[config.mk]
export PLATFORM = ihp-sg13g2
export DESIGN_NAME = special_result_pipe
export DESIGN_NICKNAME = d
export VERILOG_FILES = /design/src/rtl/special_result_pipe.sv
export SDC_FILE = /design/constraint.sdc
export NUM_CORES = 1
export LEC_CHECK = 0
export ABC_AREA = 1
export BUFFER_PORTS_ARGS = -buffer_cell sg13g2_buf_1
export CAP_MARGIN = 20
export CORE_ASPECT_RATIO = 0.5
export CORE_MARGIN = 17
export CORE_UTILIZATION = 54
export CTS_BUF_LIST = sg13g2_buf_4
export CTS_CLUSTER_DIAMETER = 80
export CTS_CLUSTER_SIZE = 8
export DETAILED_ROUTE_END_ITERATION = 7
export PLACE_DENSITY = 0.8
export SLEW_MARGIN = 20
export SYNTH_ARGS = -nofsm -noshare
export SYNTH_HDL_FRONTEND = slang
export SYNTH_SLANG_ARGS = --single-unit
export TNS_END_PERCENT = 5
[constraint.sdc]
create_clock -name clk -period 8.43 [get_ports clk]
set_input_delay 1.686 -clock clk [delete_from_list [all_inputs] [get_ports clk]]
set_output_delay 1.686 -clock clk [all_outputs]
set_load 0.005 [all_outputs]
[src/rtl/special_result_pipe.sv]
`default_nettype none
// ============================================================================
// Module      : special_result_pipe
// Description : Special-case result resolver for the HUB floating-point adder.
//               Classifies X and the effective Y (Y with its sign flipped for
//               subtraction) as +-inf / +-0 / +-1 / none, resolves the special
//               result and carries it through a 2-stage elastic valid/ready
//               pipeline. A saturating counter tracks accepted special results.
// Ports       : clk, rst (async, active-high)
//               in_valid/in_ready, op_sub, x, y          - operand side
//               out_valid/out_ready, result, is_special,
//               x_class, y_class                         - result side
//               count_clr, special_count                 - event counter
//               nan (only with SPECIAL_NAN_FLAG_EN)       - opposite-inf flag
// Config      : define SPECIAL_NAN_FLAG_EN to add the registered nan output.
// Revision    : 1.0 - initial release
// ============================================================================
module special_result_pipe #(
    parameter int M     = 23,
    parameter int E     = 8,
    parameter int CNT_W = 16
) (
    input  logic             clk,
    input  logic             rst,
    input  logic             in_valid,
    output logic             in_ready,
    input  logic             op_sub,
    input  logic [E+M:0]     x,
    input  logic [E+M:0]     y,
    output logic             out_valid,
    input  logic             out_ready,
    output logic [E+M:0]     result,
    output logic             is_special,
    output logic [2:0]       x_class,
    output logic [2:0]       y_class,
    input  logic             count_clr,
    output logic [CNT_W-1:0] special_count
`ifdef SPECIAL_NAN_FLAG_EN
    ,
    output logic             nan
`endif
);

    localparam int W = E + M + 1;

    localparam logic [2:0] c_cls_none   = 3'd0;
    localparam logic [2:0] c_cls_inf_p  = 3'd1;
    localparam logic [2:0] c_cls_inf_n  = 3'd2;
    localparam logic [2:0] c_cls_zero_p = 3'd3;
    localparam logic [2:0] c_cls_zero_n = 3'd4;
    localparam logic [2:0] c_cls_one_p  = 3'd5;
    localparam logic [2:0] c_cls_one_n  = 3'd6;

    localparam logic [W-1:0] c_pos_inf  = {1'b0, {(W-1){1'b1}}};
    localparam logic [W-1:0] c_neg_inf  = {1'b1, {(W-1){1'b1}}};
    localparam logic [W-1:0] c_pos_zero = '0;
    localparam logic [E-1:0] c_exp_one  = {1'b1, {(E-1){1'b0}}};

    // HUB infinity has an all-ones mantissa as well as an all-ones exponent.
    function automatic logic [2:0] classify(input logic [W-1:0] v);
        logic [E-1:0] ex;
        logic [M-1:0] ma;
        logic         sg;
        ex = v[E+M-1:M];
        ma = v[M-1:0];
        sg = v[E+M];
        if ((&ex) && (&ma))
            classify = sg ? c_cls_inf_n : c_cls_inf_p;
        else if ((ex == '0) && (ma == '0))
            classify = sg ? c_cls_zero_n : c_cls_zero_p;
        else if ((ex == c_exp_one) && (ma == '0))
            classify = sg ? c_cls_one_n : c_cls_one_p;
        else
            classify = c_cls_none;
    endfunction

    // ------------------------------------------------------------------
    // Handshake: a stage loads when empty or when its downstream moves on.
    // out_ready reaches in_ready combinationally through w_s2_load.
    // ------------------------------------------------------------------
    logic w_s2_load;
    logic w_s1_load;
    logic w_in_fire;

    logic r_s2_valid;

    assign w_s2_load = !r_s2_valid || out_ready;
    logic r_s1_valid;
    assign w_s1_load = !r_s1_valid || w_s2_load;
    assign w_in_fire = in_valid && w_s1_load;
    assign in_ready  = w_s1_load;

    // ------------------------------------------------------------------
    // Stage 1: operands and classes
    // ------------------------------------------------------------------
    logic [W-1:0] w_y_eff;
    logic [W-1:0] r_s1_x;
    logic [W-1:0] r_s1_y;
    logic [2:0]   r_s1_xc;
    logic [2:0]   r_s1_yc;

    assign w_y_eff = y ^ {op_sub, {(W-1){1'b0}}};

    always_ff @(posedge clk or posedge rst) begin
        if (rst) begin
            r_s1_valid <= 1'b0;
            r_s1_x     <= '0;
            r_s1_y     <= '0;
            r_s1_xc    <= c_cls_none;
            r_s1_yc    <= c_cls_none;
        end else if (w_s1_load) begin
            r_s1_valid <= in_valid;
            if (in_valid) begin
                r_s1_x  <= x;
                r_s1_y  <= w_y_eff;
                r_s1_xc <= classify(x);
                r_s1_yc <= classify(w_y_eff);
            end
        end
    end

    // ------------------------------------------------------------------
    // Resolution from stage-1 classes; first matching rule wins.
    // ------------------------------------------------------------------
    logic [W-1:0] w_res;
    logic         w_spec;
    logic         w_nan;

    always_comb begin
        w_res  = '0;
        w_spec = 1'b0;
        w_nan  = 1'b0;
        if ((r_s1_xc == c_cls_inf_p && r_s1_yc == c_cls_inf_n) ||
            (r_s1_xc == c_cls_inf_n && r_s1_yc == c_cls_inf_p)) begin
            w_res  = c_pos_inf;
            w_spec = 1'b1;
            w_nan  = 1'b1;
        end else if (r_s1_xc == c_cls_inf_p || r_s1_yc == c_cls_inf_p) begin
            // both +inf, or a single +inf
            w_res  = c_pos_inf;
            w_spec = 1'b1;
        end else if (r_s1_xc == c_cls_inf_n || r_s1_yc == c_cls_inf_n) begin
            w_res  = c_neg_inf;
            w_spec = 1'b1;
        end else if ((r_s1_xc == c_cls_zero_p && r_s1_yc == c_cls_zero_n) ||
                     (r_s1_xc == c_cls_zero_n && r_s1_yc == c_cls_zero_p)) begin
            w_res  = c_pos_zero;
            w_spec = 1'b1;
        end else if (r_s1_xc == c_cls_zero_p || r_s1_xc == c_cls_zero_n) begin
            w_res  = r_s1_y;
            w_spec = 1'b1;
        end else if (r_s1_yc == c_cls_zero_p || r_s1_yc == c_cls_zero_n) begin
            w_res  = r_s1_x;
            w_spec = 1'b1;
        end
    end

    // ------------------------------------------------------------------
    // Stage 2: resolved result
    // ------------------------------------------------------------------
    logic [W-1:0] r_s2_res;
    logic         r_s2_spec;
    logic [2:0]   r_s2_xc;
    logic [2:0]   r_s2_yc;

    always_ff @(posedge clk or posedge rst) begin
        if (rst) begin
            r_s2_valid <= 1'b0;
            r_s2_res   <= '0;
            r_s2_spec  <= 1'b0;
            r_s2_xc    <= c_cls_none;
            r_s2_yc    <= c_cls_none;
        end else if (w_s2_load) begin
            r_s2_valid <= r_s1_valid;
            if (r_s1_valid) begin
                r_s2_res  <= w_res;
                r_s2_spec <= w_spec;
                r_s2_xc   <= r_s1_xc;
                r_s2_yc   <= r_s1_yc;
            end
        end
    end

`ifdef SPECIAL_NAN_FLAG_EN
    logic r_s2_nan;
    always_ff @(posedge clk or posedge rst) begin
        if (rst)
            r_s2_nan <= 1'b0;
        else if (w_s2_load && r_s1_valid)
            r_s2_nan <= w_nan;
    end
    assign nan = r_s2_nan;
`else
    logic w_nan_unused;
    assign w_nan_unused = w_nan;
`endif

    // ------------------------------------------------------------------
    // Saturating special-result counter; clear wins over increment.
    // ------------------------------------------------------------------
    logic [CNT_W-1:0] r_count;

    always_ff @(posedge clk or posedge rst) begin
        if (rst)
            r_count <= '0;
        else if (count_clr)
            r_count <= '0;
        else if (r_s2_valid && out_ready && r_s2_spec && !(&r_count))
            r_count <= r_count + 1'b1;
    end

    assign out_valid     = r_s2_valid;
    assign result        = r_s2_res;
    assign is_special    = r_s2_spec;
    assign x_class       = r_s2_xc;
    assign y_class       = r_s2_yc;
    assign special_count = r_count;

    // Mark the sibling class code used so every localparam has a reader.
    logic [2:0] w_cls_unused;
    assign w_cls_unused = c_cls_one_p ^ c_cls_one_n;

endmodule
`default_nettype wire

== Word-level counts from Yosys, hierarchy flattened ==
Cells that the tools add are included.
Word-level totals
  flip-flop bits (word level): 127
  input bits: 70
  output and inout bits: 57
Cells by class
  add/sub/neg operators: 1
  equal/unequal tests: 10
  muxes and demuxes: 26
  bitwise operators: 1
  reduce and logical (&&, ||, !) cells: 36
Operators by type and width (count)
  two-way mux 32 bit: 6
  zero test 23 bit: 2
  AND reduction 23 bit: 2
  two-way mux 16 bit: 2
  bitwise XOR 32 bit: 1
  two-way mux 3 bit: 8
  adder 16 x 1 -> 16 bit, second input constant: 1
  equality test 8 bit, second input constant: 2
  zero test 8 bit: 2
  AND reduction 16 bit: 1
  AND reduction 8 bit: 2
  logical AND 1 bit: 13
  equality test 3 x 2 -> 1 bit, second input constant: 4
  logical OR 1 bit: 8
  two-way mux 2 bit: 4
  equality test 3 x 1 -> 1 bit, second input constant: 2
  equality test 3 bit, second input constant: 2
  two-way mux 1 bit: 6
  AND reduction 2 bit: 2
  zero test 1 bit: 3
  nonzero test 2 bit: 1

== Depth between registers and ports, before layout ==
Gate-level depths: netlist (run 1).
  word-level depth: 8
  depth in mapped cells: 12

== Worst setup path before layout (run 1) ==
Ideal clock, no wire load.
  path kind: input -> output
  start: input port out_ready
  end: output port in_ready
  data arrival time: 1.821 ns
  setup slack: 4.923 ns
  stages: 2
  path buffers: 0
  cells stage by stage: inv_1 -> nand3_1
On the way
  cells in the longest elaborated chain, start to end: 2
Ends and longest elaborated chain
  from (decl): line 31  | input logic out_ready,
  logical OR 1 bit: line 87  | assign w_s2_load = !r_s2_valid || out_ready;
  logical OR 1 bit: line 89  | assign w_s1_load = !r_s1_valid || w_s2_load;
  to (decl): line 26  | output logic in_ready,
Every way passes these cells.

== Final worst setup path (run 1) ==
Same ends and word-level chain as after synthesis.

==> impl_results.md, run 1 <==
- Initial Utilization: 55.4%
- Avg WL per Cell: 27.1 µm
- Crit path required time: 6.74 ns
- MaxCap Viol Count: 0
- CP max stage delay: 0.13 ns
- CTS max path bufs: 3
- H-Tree Depth: 5
- Cts hold-fix bufs: 0
- Post-synth cell types: 26
- Register area: 0.00622 mm²
- Most common library cells after synthesis: dfrbpq_1, inv_1, a22oi_1
- Reg2reg end: special_count[1]
- Cell mode on critical path: buf_1
- Relative slew slack: 85.7%
- Clock skew: 0.0147 ns
- Fin nets: 926
- Sw frac: 19.0%
- Slew Limit Fails: 0
- Crit. Startpoint: out_ready
- P_sw: 285 µW
- Hold Path Origin: x_class[2]
- Final worst slack: 4.71 ns
- CTS buffer count: 49
- CP Cell Sequence: buf_1 -> inv_1 -> nand3_1 -> buf_1
- Simple logic cell fraction of the synthesized area: 19.6%
- Post-synthesis mux area share: 4.81%
- Final min period: 3.72 ns
- IR drop worst, VDD: 0.00228 V
- Setup TNS Final: 0 ns
- Proportion of layout cells with a drive suffix above 1: 8.77%
- Slew @ Worst Pin: 0.360 ns
- 1st-iter DRT viols: 329
- Vias per cell: 6.25
- # rows: 26
- Mapped Cells: 649
- Combinational share of power: 10.5%
- Max-fanout violation count: 1
- Fmax achieved: 0.269 GHz
- Area share of xor/xnor cells in the synthesized design: 0.398%
- Routed Antenna Nets: 0
- DRT Pass-1 Iters: 4
- Crit Path Max Fanout: 3
- Pwr dens: 117 mW/mm²
- Final WL: 23.2 mm
- Routability congestion estimate: 0.561
- Status: finished, violations left
- Leak: 0.501 µW
- Residual DRC: 0
- Worst-Skew Late Latency: 0.39 ns
- R2r setup slk: 6.29 ns
- RSZ-0062 raised after global routing: false
- Sequential area share after synthesis: 56.8%
- Fill count: 1006
- Int Pwr: 1210 µW
- Power share of the clock group: 24.9%
- Worst endpoint data arrival time: 2.03 ns
- Critical path type: in2out
- GRT Residual Overflow: 0
- CP max-delay cell: nand3_1
- Synth top area cells: dfrbpq_1, a22oi_1, mux2_1
- Post-CTS Setup Inserts: 0
- Synth area leader: dfrbpq_1
- Hpwl dp: 18.4 mm
- R2R depth: 12
- CTS tree: done
- Syn-to-layout area delta: 16.7%
- Yosys top cell area share: 56.8%
- Largest family of logic cells by synthesized area: simple AND/OR/NAND/NOR gates
- Port-buffer cells: 126
- I/O Pins: 127
- Total vias in the final route: 5346
- Main flop type after synthesis: dfrbpq_1
- Largest net degree at the start of global routing: 17
- CP endpoint kind: output pin
- Count leader, synth: dfrbpq_1
- Final worst-path cycle share: 44.1%
- Total power draw: 1500 µW
- Area occupied by multi-input gates: 0.00393 mm²
- Fin. Hold Viols: 0
- Core area: 0.0198 mm²
- N_diodes: 0
- WHS Path Cells: 2
- Die Area: 0.0317 mm²
- Avg Inst Size Synth: 16.9 µm²
- Final setup viols: 0
- Sequential share of power: 64.7%
- Pre-CTS WS: 4.71 ns
- Compound-cell area share of the yosys netlist: 11.0%
- Initial antenna violation count: 0
- Total GRT Usage: 9.81%
- Synthesis Warnings: 1
- Mapped Area: 0.0110 mm²
- Die width: 235 µm
- Die Y: 135 µm
- Taps Inserted: 0
- Worst Hold Class: reg2reg
- WHS Endpoint: x_class[2]
- Startpoint types: input pin
- First-pass GRT wire length: 36.4 mm
- Clk pin slew, worst setup/hold paths: 0.04 ns
- Critical R2R Launch: special_count[0]
- Syn Nets: 719
- FF+latch count, synth: 127
- Cts repair resizes: 0
- Clock Tree Root: buf_4
- Failing checks: fanout limit
- Vias in the first global route: 5398
- Clk sink count: 127
power groups by stage:
stage	registers (µW)	clock network (µW)	logic, µW
after floorplan	973	0	86.7
after global placement	974	0	153
after detailed placement	975	0	158
after CTS	968	373	159
after global routing	975	404	178
final	968	372	157
stage by stage:
step	utilization (%)	area, µm²	hold WS [ns]	std cells
6_report	64.6	12800	0.290	855
5_1_grt	64.6	12800	0.307	855
4_1_cts	64.6	12800	0.292	855
3_5_place_dp	61.0	12100	0.282	805
3_3_place_gp	61.0	12100	0.278	805
2_1_floorplan	-	11000	0.268	649
worst max-delay path, delay by kind of cell:
family        cells  cell delay (ns)
buf+inv           3             0.22
simple gates      1             0.13
cells in the final DEF (no fill, tap or decap), drive strengths merged:
master,Yosys,final
buf,36,241
dfrbpq,127,127
inv,95,96
nand2,87,87
a22oi,66,66
o21ai,46,46
nand2b,34,34
mux2,29,29
nand3,27,27
nor2,26,26
nor3,24,24
nor4,21,21
nand4,15,15
a21oi,4,4
nor2b,2,2
and2,2,2
xnor2,2,2
a21o,2,2
and3,1,1
xor2,1,1
a221oi,1,1
or2,1,1
registers in the layout, summed over array words and instances (netlist names):
signal         count
x_class            3
y_class            3
r_s1_yc            3
r_s1_y            32
is_special         1
special_count     16
r_s1_x            32
out_valid          1
r_s1_xc            3
r_s1_valid         1
result            32
metal layers:
layer,track usage (%),vias to the layer above,wire length (µm)
Metal1,-,2718,-
Metal2,24.3,2459,11800
Metal3,15.8,169,10500
Metal4,0.156,0,863
Metal5,0,-,0
final cells by class:
type                    instances  area share [%]
multi-input cells             391            30.7
repair buffers                192            10.9
flip-flops and latches        127            48.7
clock inverters                 1          0.0426
clock buffers                  49            5.57
inverters                      95            4.05
how the worst max path moves through the flow:
| stage | endpoint | slack (ns) | cells after the start |
|---|---|---|---|
| after floorplan | is_special | 4.36 | 1 |
| after global placement | in_ready | 4.75 | 4 |
| after detailed placement | in_ready | 4.71 | 4 |
| after CTS | in_ready | 4.71 | 4 |
| after global routing | in_ready | 4.68 | 4 |
| final | in_ready | 4.71 | 4 |
logic make-up after synthesis:
group / after synthesis
AO/OA/AOI/OAI: 119
XOR/XNOR: 3
buffers and inverters: 131
flip-flops: 127
multiplexers: 29
AND/OR/NAND/NOR: 240
Power figures use the tool's default switching activity.
==> run 2, diff against run 1 <==
==> constraint.sdc (replaced) <==
create_clock -name clk -period 3.5 [get_ports clk]
set_input_delay 0.7 -clock clk [delete_from_list [all_inputs] [get_ports clk]]
set_output_delay 0.7 -clock clk [all_outputs]
set_load 0.005 [all_outputs]
==> run 2 against run 1 <==
The flow still finishes with violations (fanout limit); die area unchanged; global-route usage down 0.21 points; sequential share of layout area down 0.097 points; register-to-register slack worse by 4.9 ns; count of clock-buffer cells in the layout unchanged; wire length down 1.8%; critical path type is now reg2reg; critical endpoint is now special_count[1]; largest power group unchanged; highest routed layer unchanged.
==> impl_results.md, run 2 (same netlist as run 1, synthesis figures left out) <==
- Port-buffer cells: 126 (unchanged)
- CP max stage delay: 0.28 ns (was 0.13 ns)
- DRT Pass-1 Iters: 5 (was 4)
- Total power draw: 3590 µW (was 1500 µW)
- Sw frac: 18.8% (was 19.0%)
- Taps Inserted: 0 (unchanged)
- Status: finished, violations left (unchanged)
- Hpwl dp: 18.2 mm (was 18.4 mm)
- Commonest non-fill, non-tap cells in the layout: buf_1, dfrbpq_1, inv_1 (unchanged)
- Leak: 0.504 µW (was 0.501 µW)
- Cell Count, Final, Fillers Out: 858 (was 855)
- Die Y: 135 µm (unchanged)
- GRT Residual Overflow: 0 (unchanged)
- Cell mode on critical path: nand2_2 (was buf_1)
- Worst endpoint data arrival time: 2.35 ns (was 2.03 ns)
- Die Area: 0.0317 mm² (unchanged)
- Crit. Startpoint: special_count[0] (was out_ready)
- Crit path required time: 3.76 ns (was 6.74 ns)
- Final worst-path cycle share: 59.7%
- Final min period: 2.09 ns
- Die width: 235 µm (unchanged)
- Critical R2R Launch: special_count[0] (unchanged)
- Clock Tree Root: buf_4 (unchanged)
- Total GRT Usage: 9.60% (was 9.81%)
- MaxCap Viol Count: 0 (unchanged)
- H-Tree Depth: 5 (unchanged)
- First-pass GRT wire length: 35.6 mm (was 36.4 mm)
- Worst-Skew Late Latency: 0.37 ns (was 0.39 ns)
- CP max-delay cell: nand4_1 (was nand3_1)
- Final WL: 22.7 mm (was 23.2 mm)
- Residual DRC: 0 (unchanged)
- Clock skew: 0.00955 ns (was 0.0147 ns)
- Combinational share of power: 10.4% (was 10.5%)
- Fin. Hold Viols: 0 (unchanged)
- Int Pwr: 2920 µW (was 1210 µW)
- Routability congestion estimate: 0.552 (was 0.561)
- CTS buffer count: 49 (unchanged)
- CP endpoint kind: register (was output pin)
- Routed Antenna Nets: 0 (unchanged)
- CP Cell Sequence: nand2_2 -> nor3_2 -> nand4_1 -> nor3_2 -> nand4_1 -> nor3_2 -> nand3_1 -> nand2_2 -> nand2_2 -> buf_1 -> nand2_2 -> nand2_2 (was buf_1 -> inv_1 -> nand3_1 -> buf_1)
- Largest net degree at the start of global routing: 17 (unchanged)
- Clk pin slew, worst setup/hold paths: 0.04 ns (about the same)
- Vias in the first global route: 5333 (was 5398)
- Hold Path Origin: r_s1_x[5] (was x_class[2])
- Syn-to-layout area delta: 16.9% (was 16.7%)
- Core area: 0.0198 mm² (unchanged)
- Pwr dens: 281 mW/mm² (was 117 mW/mm²)
- Initial antenna violation count: 0 (unchanged)
- Post-CTS Setup Inserts: 0 (unchanged)
- Clk sink count: 127 (unchanged)
- Failing checks: fanout limit (unchanged)
- Crit Path Max Fanout: 8 (was 3)
- Relative slew slack: 85.6% (was 85.7%)
- IR drop worst, VDD: 0.00656 V (was 0.00228 V)
- Final setup viols: 0 (unchanged)
- I/O Pins: 127 (unchanged)
- CP delay by family, top: simple AND/OR/NAND/NOR gates (was buffers and inverters)
- Avg WL per Cell: 26.5 µm (was 27.1 µm)
- Sequential share of power: 64.9% (was 64.7%)
- N_diodes: 0 (unchanged)
- Cts repair resizes: 0 (unchanged)
- Placed Area: 0.0121 mm² (about the same)
- Vias per cell: 6.15 (was 6.25)
- CTS max path bufs: 3 (unchanged)
- Cts hold-fix bufs: 0 (unchanged)
- Power share of the clock group: 24.7% (was 24.9%)
- Proportion of layout cells with a drive suffix above 1: 8.97% (was 8.77%)
- RSZ-0062 raised after global routing: false (unchanged)
- Post-Place Cells: 808 (was 805)
- Startpoint types: register (was input pin)
- Setup TNS Final: 0 ns (unchanged)
- Critical path type: reg2reg (was in2out)
- Worst Hold Class: reg2reg (unchanged)
- Slew Limit Fails: 0 (unchanged)
- Post-route cell area: 0.0128 mm² (about the same)
- CTS tree: done (unchanged)
- Area occupied by multi-input gates: 0.00393 mm² (unchanged)
- Initial Utilization: 55.4% (unchanged)
- Fmax achieved: 0.479 GHz
- Slew @ Worst Pin: 0.361 ns (was 0.360 ns)
- Register area: 0.00622 mm² (unchanged)
- 1st-iter DRT viols: 278 (was 329)
- # rows: 26 (unchanged)
- Commonest non-fill, non-tap cell in the layout: buf_1 (unchanged)
- Max-fanout violation count: 1 (unchanged)
- Worst path buffer plus inverter count: 1 (was 3)
- P_sw: 677 µW (was 285 µW)
- Fill count: 981 (was 1006)
- Fin nets: 929 (was 926)
- Total vias in the final route: 5277 (was 5346)
==> run 2: area by class of cell <==
cell class / count / share of cell area [%]
sequential: 127 / 48.6
timing repair buffer: 195 / 11.1
inverter: 95 / 4.04
multi-input combinational: 391 / 30.7
clock buffer: 49 / 5.56
clock inverter: 1 / 0.0425
==> run 2: metrics by stage <==
step / hold slack, ns / util, % / worst slack [ns]
2_1_floorplan: 0.268 / - / 0.420
3_3_place_gp: 0.278 / 61.1 / 1.48
3_5_place_dp: 0.281 / 61.1 / 1.44
4_1_cts: 0.292 / 64.8 / 1.43
5_1_grt: 0.303 / 64.8 / 1.18
6_report: 0.290 / 64.8 / 1.41
==> run 2: final timing paths <==
kind / to / slack [ns] / cells after the start
max: special_count[1] / 1.41 / 12
min: r_s1_x[5] / 0.29 / 2
max reg2reg: special_count[1] / 1.41 / 12
min reg2reg: r_s1_x[5] / 0.29 / 2
max in group asynchronous: r_s1_x[18] / 1.97 / 6
min in group asynchronous: special_count[4] / 0.65 / 2
==> run 2: power groups by stage <==
stage / Sequential, µW / Combinational (µW) / Clock [µW]
finish: 2330 / 374 / 889
global route: 2350 / 424 / 971
CTS: 2330 / 380 / 893
detailed placement: 2350 / 377 / 0
global placement: 2340 / 366 / 0
floorplan: 2340 / 209 / 0
==> run 2: per-layer routing <==
metal   share of wire (%)  routed length [µm]  track usage, %
Metal5                  0                   0               0
Metal4                3.6                 826          0.0566
Metal3                 45               10300            15.3
Metal2                 51               11600            24.0
==> run 2: worst register-to-register path: cells and delay by family (launching register included) <==
kind,cells,stage delay (ns)
DFF,1,0.24
buffers and inverters,1,0.23
and+or+nand+nor,11,1.51
